**src/rtl/jk_reg_bank_if.sv**
```systemverilog
// Control/status bus for jk_reg_bank: mode inputs, load/clear strobes and
// the registered state outputs.
interface jk_reg_bank_if #(
  parameter int WIDTH = 8,
  parameter int CNT_W = 8
);
  logic             en;
  logic [1:0]       mode;
  logic [WIDTH-1:0] j;
  logic [WIDTH-1:0] k;
  logic             load;
  logic [WIDTH-1:0] load_val;
  logic             err_clr;
  logic             cnt_clr;
  logic [WIDTH-1:0] q;
  logic [WIDTH-1:0] qbar;
  logic [WIDTH-1:0] sr_err;
  logic [CNT_W-1:0] chg_cnt;

  modport master (
    output en, mode, j, k, load, load_val, err_clr, cnt_clr,
    input  q, qbar, sr_err, chg_cnt
  );

  modport slave (
    input  en, mode, j, k, load, load_val, err_clr, cnt_clr,
    output q, qbar, sr_err, chg_cnt
  );
endinterface

```
**src/rtl/jk_reg_bank.sv**
```systemverilog
// Bank of WIDTH flip-flops with run-time JK/D/T/SR mode, parallel load,
// sticky SR illegal-input flags and a saturating count of output bit changes.
module jk_reg_bank #(
  parameter int               WIDTH     = 8,
  parameter logic [WIDTH-1:0] RESET_VAL = '0,
  parameter int               CNT_W     = 8
) (
  input logic          clk,
  input logic          rst,
  jk_reg_bank_if.slave bus
);

  typedef enum logic [1:0] {
    MODE_JK = 2'b00,
    MODE_D  = 2'b01,
    MODE_T  = 2'b10,
    MODE_SR = 2'b11
  } mode_e;

  localparam int               POP_W   = $clog2(WIDTH + 1);
  localparam int               SUM_W   = CNT_W + POP_W;
  localparam logic [SUM_W-1:0] CNT_MAX = SUM_W'({CNT_W{1'b1}});

  mode_e            mode;
  logic [WIDTH-1:0] q_r;
  logic [WIDTH-1:0] q_next;
  logic [WIDTH-1:0] illegal;
  logic [WIDTH-1:0] err_r;
  logic [WIDTH-1:0] err_next;
  logic [CNT_W-1:0] cnt_r;
  logic [CNT_W-1:0] cnt_next;
  logic [POP_W-1:0] pop;
  logic [SUM_W-1:0] sum;

  assign mode = mode_e'(bus.mode);

  always_comb begin
    // NOTE: every output of this block gets a default first, so no path can
    // leave a value unassigned and infer a latch.
    q_next  = q_r;
    illegal = '0;
    if (bus.load) begin
      q_next = bus.load_val;
    end else if (bus.en) begin
      for (int i = 0; i < WIDTH; i++) begin
        case (mode)
          MODE_D: q_next[i] = bus.j[i];
          MODE_T: if (bus.j[i]) q_next[i] = ~q_r[i];
          default: begin
            // JK and SR decode identically except for the 11 combination
            case ({bus.j[i], bus.k[i]})
              2'b01:   q_next[i] = 1'b0;
              2'b10:   q_next[i] = 1'b1;
              2'b11: begin
                if (mode == MODE_SR) illegal[i] = 1'b1;
                else                 q_next[i]  = ~q_r[i];
              end
              default: q_next[i] = q_r[i];
            endcase
          end
        endcase
      end
    end
  end

  // A clear and a fresh illegal event on the same bit keep the bit set
  assign err_next = bus.err_clr ? illegal : (err_r | illegal);

  always_comb begin
    pop = '0;
    for (int i = 0; i < WIDTH; i++) begin
      pop = pop + POP_W'(q_next[i] ^ q_r[i]);
    end
  end

  // Widened add so the clamp sees the true sum before it could wrap
  assign sum      = SUM_W'(cnt_r) + SUM_W'(pop);
  assign cnt_next = bus.cnt_clr     ? '0 :
                    (sum > CNT_MAX) ? {CNT_W{1'b1}} : sum[CNT_W-1:0];

  always_ff @(posedge clk) begin
    // NOTE: state registers use non-blocking assignments so every flop
    // samples the pre-edge values regardless of statement order.
    if (rst) begin
      q_r   <= RESET_VAL;
      err_r <= '0;
      cnt_r <= '0;
    end else begin
      q_r   <= q_next;
      err_r <= err_next;
      cnt_r <= cnt_next;
    end
  end

  assign bus.q       = q_r;
  assign bus.qbar    = ~q_r;
  assign bus.sr_err  = err_r;
  assign bus.chg_cnt = cnt_r;

endmodule
```
**src/flat_wrapper.sv**
```systemverilog
// flat-port wrapper written by rule: the top's interface ports become plain ports
module jk_reg_bank_flat 
#(
  parameter int               WIDTH     = 8,
  parameter logic [WIDTH-1:0] RESET_VAL = '0,
  parameter int               CNT_W     = 8
)
  (clk, rst, bus_en, bus_mode, bus_j, bus_k, bus_load, bus_load_val, bus_err_clr, bus_cnt_clr, bus_q, bus_qbar, bus_sr_err, bus_chg_cnt);
  jk_reg_bank_if #(.WIDTH(WIDTH), .CNT_W(CNT_W)) bus_i ();
  input logic clk;
  input logic rst;
  input wire logic [$bits(bus_i.en)-1:0] bus_en;
  input wire logic [$bits(bus_i.mode)-1:0] bus_mode;
  input wire logic [$bits(bus_i.j)-1:0] bus_j;
  input wire logic [$bits(bus_i.k)-1:0] bus_k;
  input wire logic [$bits(bus_i.load)-1:0] bus_load;
  input wire logic [$bits(bus_i.load_val)-1:0] bus_load_val;
  input wire logic [$bits(bus_i.err_clr)-1:0] bus_err_clr;
  input wire logic [$bits(bus_i.cnt_clr)-1:0] bus_cnt_clr;
  output wire logic [$bits(bus_i.q)-1:0] bus_q;
  output wire logic [$bits(bus_i.qbar)-1:0] bus_qbar;
  output wire logic [$bits(bus_i.sr_err)-1:0] bus_sr_err;
  output wire logic [$bits(bus_i.chg_cnt)-1:0] bus_chg_cnt;
  assign bus_i.en = bus_en;
  assign bus_i.mode = bus_mode;
  assign bus_i.j = bus_j;
  assign bus_i.k = bus_k;
  assign bus_i.load = bus_load;
  assign bus_i.load_val = bus_load_val;
  assign bus_i.err_clr = bus_err_clr;
  assign bus_i.cnt_clr = bus_cnt_clr;
  assign bus_q = bus_i.q;
  assign bus_qbar = bus_i.qbar;
  assign bus_sr_err = bus_i.sr_err;
  assign bus_chg_cnt = bus_i.chg_cnt;
  jk_reg_bank #(.WIDTH(WIDTH), .RESET_VAL(RESET_VAL), .CNT_W(CNT_W)) u_core (.clk(clk), .rst(rst), .bus(bus_i));
endmodule
```
**config.mk**
```make
export PLATFORM = ihp-sg13g2
export DESIGN_NAME = jk_reg_bank_flat
export DESIGN_NICKNAME = d
export VERILOG_FILES = /design/src/rtl/jk_reg_bank_if.sv /design/src/rtl/jk_reg_bank.sv /design/src/flat_wrapper.sv
export SDC_FILE = /design/constraint.sdc
export NUM_CORES = 1
export LEC_CHECK = 0
export BUFFER_PORTS_ARGS = -buffer_cell sg13g2_buf_2
export CORE_MARGIN = 20
export CORE_UTILIZATION = 50
export DETAILED_ROUTE_END_ITERATION = 12
export PLACE_DENSITY = 0.74
export RECOVER_POWER = 25
export SYNTH_ARGS = -nofsm -noshare
export SYNTH_HDL_FRONTEND = slang
export SYNTH_SLANG_ARGS = --single-unit
export TNS_END_PERCENT = 50
```
**constraint.sdc**
```tcl
create_clock -name clk -period 4.5 [get_ports clk]
set_input_delay 0.9 -clock clk [delete_from_list [all_inputs] [get_ports clk]]
set_output_delay 0.9 -clock clk [all_outputs]
set_load 0.01 [all_outputs]
```
==> results of run 1 <==
-- per-layer routing --
| layer | vias up | global-route usage |
|---|---|---|
| Metal1 | 1357 | - |
| Metal2 | 1142 | 0.1757 |
| Metal3 | 53 | 0.1222 |
| Metal4 | 0 | 0 |
| Metal5 | - | 0 |
-- worst max-delay path, stage by stage --
cell,delay (ns)
buf_2,0.10
buf_1,0.19
and2_1,0.14
a221oi_1,0.10
or2_1,0.14
o21ai_1,0.10
mux2_1,0.20
buf_1,0.17
xor2_1,0.15
xnor2_1,0.24
a22oi_1,0.23
and4_1,0.15
a221oi_1,0.25
nand2_2,0.10
a21o_1,0.19
and4_1,0.13
nor3_2,0.08
-- state kept, by name, summed over array words and instances, names as in the netlist --
register and count:
u_core.bus.chg_cnt 8, u_core.bus.sr_err 8, u_core.bus.q 8
-- metrics by stage --
| step | cell area (um^2) | utilization |
|---|---|---|
| 2_1_floorplan | 4424 | - |
| 3_5_place_dp | 4939 | 0.6196 |
| 3_3_place_gp | 4939 | 0.6196 |
| 6_report | 4986 | 0.6255 |
| 4_1_cts | 5011 | 0.6287 |
| 5_1_grt | 4986 | 0.6255 |
-- final cells by class --
class / instances / area (um^2)
fill: 455 / 2985
multi-input combinational: 276 / 2800
sequential: 24 / 1176
timing repair buffer: 78 / 655.0
tie: 24 / 174.2
inverter: 20 / 108.9
clock buffer: 5 / 72.58
-- power by group through the flow --
stage / clock network [mW] / registers (mW) / logic, mW
after floorplan: 0 / 0.323 / 0.171
after global placement: 0 / 0.322 / 0.223
after detailed placement: 0 / 0.322 / 0.226
after CTS: 0.0936 / 0.318 / 0.227
after global routing: 0.101 / 0.319 / 0.250
final: 0.0888 / 0.318 / 0.226
-- logic make-up (layout without fill, tap and decap cells) --
| kind of cell | Yosys count | count (layout) |
|---|---|---|
| simple gates | 158 | 158 |
| other cells | 1 | 24 |
| flops | 24 | 24 |
| mux | 7 | 7 |
| buf+inv | 37 | 103 |
| xor+xnor | 20 | 20 |
| compound gates | 91 | 91 |
-- final timing paths --
check,endpoint
worst max register to register,u_core.bus.chg_cnt[4]
worst min register to register,u_core.bus.sr_err[6]
worst min-delay path,u_core.bus.sr_err[6]
worst max-delay path,u_core.bus.chg_cnt[4]
-- layout by cell type (no fill, tap or decap), types with 2 or more instances in the layout --
master and n:
a21o_1 7, a21oi_1 35, a221oi_1 13, a22oi_1 10
and2_1 12, and3_1 4, and4_1 2, buf_1 29
buf_2 49, buf_4 5, dfrbpq_1 24, inv_1 20
mux2_1 7, nand2_1 24, nand2b_1 24, nand3_1 20
nand3b_1 3, nand4_1 2, nor2_1 21, nor2b_1 13
nor3_1 11, nor4_1 3, o21ai_1 25, or2_1 11
or3_1 3, tiehi 24, xnor2_1 14, xor2_1 6
==> metrics.txt, run 1 <==
status=finished clean; total power=0.6335 mW; Tap Cells=0; register area share after synthesis=0.2762; FMAX=around 0.29 GHz; max-cap violation count=0; number of global-route vias before repair=between 2,000 and 2,500; area grow syn2layout=17.14%; most frequent cell after synthesis=a21oi_1; Final period util=0.7772; Clock Pin Slew Worst Setup and Hold Paths=~0.050 ns; length of routed Metal4 wiring=210 um; RSZ-0062 raised after global routing=no; Clock Latency Late Sink=0.20 ns; CP endpoint kind=flip-flop; sequential share of power=0.502; I/O pin cnt=between 60 and 70; Metal2 WL=4776 um; XOR/XNOR Fraction of Synth Area=0.06821; # Post-CTS Setup Buffers=0; leading cell types by total area after synthesis=dfrbpq_1 28%, a21oi_1 7.5%, o21ai_1 5.3%; CTS tree=built; Clock Path Buffers=2; Post-Layout Cell Count=427; largest family of logic cells by synthesized area=simple AND/OR/NAND/NOR gates; GRT Overall Usage=0.07289; Worst-Margin Slew=0.3413 ns; pins over their fanout limit=0; clk_skew=0.007964 ns; vias per cell=5.977; Clock Tree Root=buf_4; nets@finish=461; Commonest cells post-synth=35 x a21oi_1, 25 x o21ai_1, 24 x dfrbpq_1, 24 x nand2_1, 24 x nand2b_1; simple-gate share of the synthesized area=0.3376; first-pass GRT wire length=14,700 um; Wirelength per Cell=21.67 um; Starting DRT DRC Count=~160; CTS buffer count=5; CTS hold repair buffers=0; Core Area=7971 um^2; total iterations of the first detailed-routing run=4; WS Path Type=in2reg; dpl ws=between 0.8 and 0.9 ns; cts repair resizes=0; Seq cells post-synth=24; CTS Sinks=24; antenna violations before repair=0; hold_sp=u_core.bus.sr_err[6]; # port buffers=63; power share of the clock group=0.140; Reg2Reg Setup Slack=just under 2 ns; post-synthesis compound-gate area fraction=0.2220; antenna viol nets, final=0; Placed Cells incl. Taps=422; Max VDD drop=around 1300 uV; post-synthesis mux area share=0.02984; final hold violations=0; CP max FO=8; post-synth cell types=35; top routing layer used=Metal4; Final Setup Violations=0; Leakage=approximately 200 nW; vias=2,552; total gr overflow=0; row count=23; Worst EP arrival=3.56 ns; Min Hold Slack=0.3057 ns; Yosys top cell by area=dfrbpq_1; largest net degree at the start of global routing=9; Avg Inst Size Synth=12.59 um^2; sw frac=0.2927; die height=~130 um; worst r2r src=u_core.bus.q[0]; Gate power share=0.357; Final WS setup=1.002 ns; Int Power=roughly 0.45 mW; nature of the critical path startpoint=input pin; Worst Reg-to-Reg Cells=14; Slew Viols, Final=0; Die Wd=132.3 um; Final GP Congestion=0.5408; share of the synthesized area in the top cell type=0.2762; area of the mapped netlist=4257 um^2; Hold Path Depth=2; minimum clock period=3.498 ns; number of remaining DRC errors=0; Slew HR=0.8639; Die Area=17,490 um^2; Net Sw Power=between 0.15 and 0.2 mW; Cells after Synth=between 300 and 400; H-tree Lvls=2; Starting Density=0.5340; Hold WC Path Type=reg2reg; PwrDens=127.1 nW/um^2; diodes inserted=0; top_reg_cell synth=dfrbpq_1; placed wire-length estimate=7796 um; fraction of layout cells with a size suffix above 1=0.1382; Metal3 Wirelength=4265 um; worst path required time=around 4.6 ns; TNS Setup=0 ns; Syn. warnings=1; CP Launch Point=bus_mode[1]; detailed-route wire length=between 9000 and 10,000 um
Power figures use the tool's default switching activity.
==> run 2, diff against run 1 <==
- clock period: 4.5 -> 3.5 ns (I/O delays scaled with it)
==> metrics.txt, run 2 (same netlist as run 1, synthesis figures left out) <==
Wirelength per Cell=22.12 um; final hold violations=0; max-cap violation count=0; fraction of layout cells with a size suffix above 1=0.1399; row count=23; crit-path cells=buf_2 > buf_2 > and2_1 > a221oi_1 > or2_1 > o21ai_1 > mux2_1 > xor2_1 > xnor2_1 > mux2_1 > and4_1 > a221oi_1 > nand2_2 > a21o_1 > and4_1 > nor3_2; Hold WC Path Type=reg2reg; CP max stage cell=mux2_1; FMAX=~0.32 GHz; antenna violations before repair=0; total gr overflow=0; Clock Latency Late Sink=around 0.2 ns; Die Wd=about 130 um; Worst-Margin Slew=0.3296 ns; Final period util=0.8953; WS Path Type=in2reg; PwrDens=164.3 nW/um^2; I/O pin cnt=64; CP endpoint kind=flip-flop; largest delay contributor family on the critical path=simple AND/OR/NAND/NOR gates; worst r2r src=u_core.bus.q[3]; pins over their fanout limit=0; cts repair resizes=0; Max VDD drop=1052 uV; CTS Sinks=24; slowest stage delay, CP=0.26 ns; H-tree Lvls=2; CTS tree=built; Min Hold Slack=0.3070 ns; Clock Tree Root=buf_4; # port buffers=63; Tap Cells=0; area grow syn2layout=17.52%; Clock Path Buffers=2; FF+latch area=around 1200 um^2; Starting DRT DRC Count=approximately 140; total iterations of the first detailed-routing run=4; Die Area=17,490 um^2; CTS buffer count=5; Leakage=201.8 nW; minimum clock period=3.134 ns; status=finished clean; Slew Viols, Final=0; Bufs and invs on worst path=2; CP Launch Point=bus_mode[1]; CTS hold repair buffers=0; TNS Setup=0 ns; diodes inserted=0; nets@finish=463; Worst Reg-to-Reg Cells=14; nature of the critical path startpoint=input pin; vias=roughly 2,500; Core Area=~8000 um^2; fillers=472; largest net degree at the start of global routing=9; multi-input logic area=2800 um^2; Slew HR=0.8685; Final GP Congestion=0.5437; most common cell after layout, fill and taps aside=buf_2; Starting Density=0.5340; worst path required time=3.57 ns; Worst EP arrival=approximately 3.2 ns; antenna viol nets, final=0; vias per cell=5.821; Reg2Reg Setup Slack=1.00 ns; RSZ-0062 raised after global routing=no; number of remaining DRC errors=0; placed wire-length estimate=7943 um; number of global-route vias before repair=2,494; die height=132.3 um; GRT Overall Usage=0.07434; # Post-CTS Setup Buffers=0; Levels on crit path=16; CP max FO=8; detailed-route wire length=~9500 um; Clock Pin Slew Worst Setup and Hold Paths=roughly 0.05 ns; CP Capture Point=u_core.bus.chg_cnt[4]; most frequent cells in the layout=50 x buf_2, 35 x a21oi_1, 30 x buf_1, 25 x o21ai_1; first-pass GRT wire length=15,090 um; Final Setup Violations=0; clk_skew=0.008635 ns; reg2reg end=u_core.bus.chg_cnt[4]
[run 2: cell count changes in the layout (fill, tap and decap cells not counted)]
cell,before,now
buf_2,49,50
buf_1,29,30
[run 2: stage by stage]
stage / instance area, um^2 / setup WS [ns] / utilization / std cells / power [mW]
final: 5002 / 0.3664 / 0.6276 / 429 / 0.8220
after global routing: 5002 / 0.2004 / 0.6276 / 429 / 0.8665
after CTS: 5028 / 0.3862 / 0.6308 / 429 / 0.8303
after detailed placement: 4955 / 0.1826 / 0.6217 / 424 / 0.7118
after global placement: 4955 / 0.3259 / 0.6217 / 424 / 0.7039
after floorplan: 4424 / 0.6910 / - / 361 / 0.6347
[run 2: per-layer routing]
| metal | wire, um | global-route usage |
|---|---|---|
| Metal4 | 258 | 0 |
| Metal2 | 5000 | 0.1913 |
| Metal3 | 4231 | 0.1155 |
| Metal5 | 0 | 0 |
[run 2: layout make-up]
cell class	instances	area share
inverters	20	0.02176
tie cells	24	0.03482
flip-flops and latches	24	0.2350
repair buffers	80	0.1342
clock buffers	5	0.01451
multi-input cells	276	0.5597
[run 2: worst min-delay path: cells and delay by family, from the launching register on]
kind	cells	cell delay [ns]
AO/OA/AOI/OAI	1	0.05
flip-flops	1	0.19
AND/OR/NAND/NOR	1	0.04
[run 2: worst min path at each step]
stage	start	end	slack (ns)	depth (start not counted)
floorplan	u_core.bus.sr_err[0]	u_core.bus.sr_err[0]	0.30	2
global placement	u_core.bus.sr_err[6]	u_core.bus.sr_err[6]	0.29	2
detailed placement	u_core.bus.sr_err[6]	u_core.bus.sr_err[6]	0.29	2
CTS	u_core.bus.sr_err[6]	u_core.bus.sr_err[6]	0.31	2
global route	u_core.bus.sr_err[6]	u_core.bus.sr_err[6]	0.34	2
finish	u_core.bus.sr_err[7]	u_core.bus.sr_err[7]	0.31	2
[run 2: report_power, final]
part	switching [mW]	internal, mW
clock	0.0639	0.0529
combinational	0.168	0.128
sequential	0.0132	0.396
total	0.245	0.577
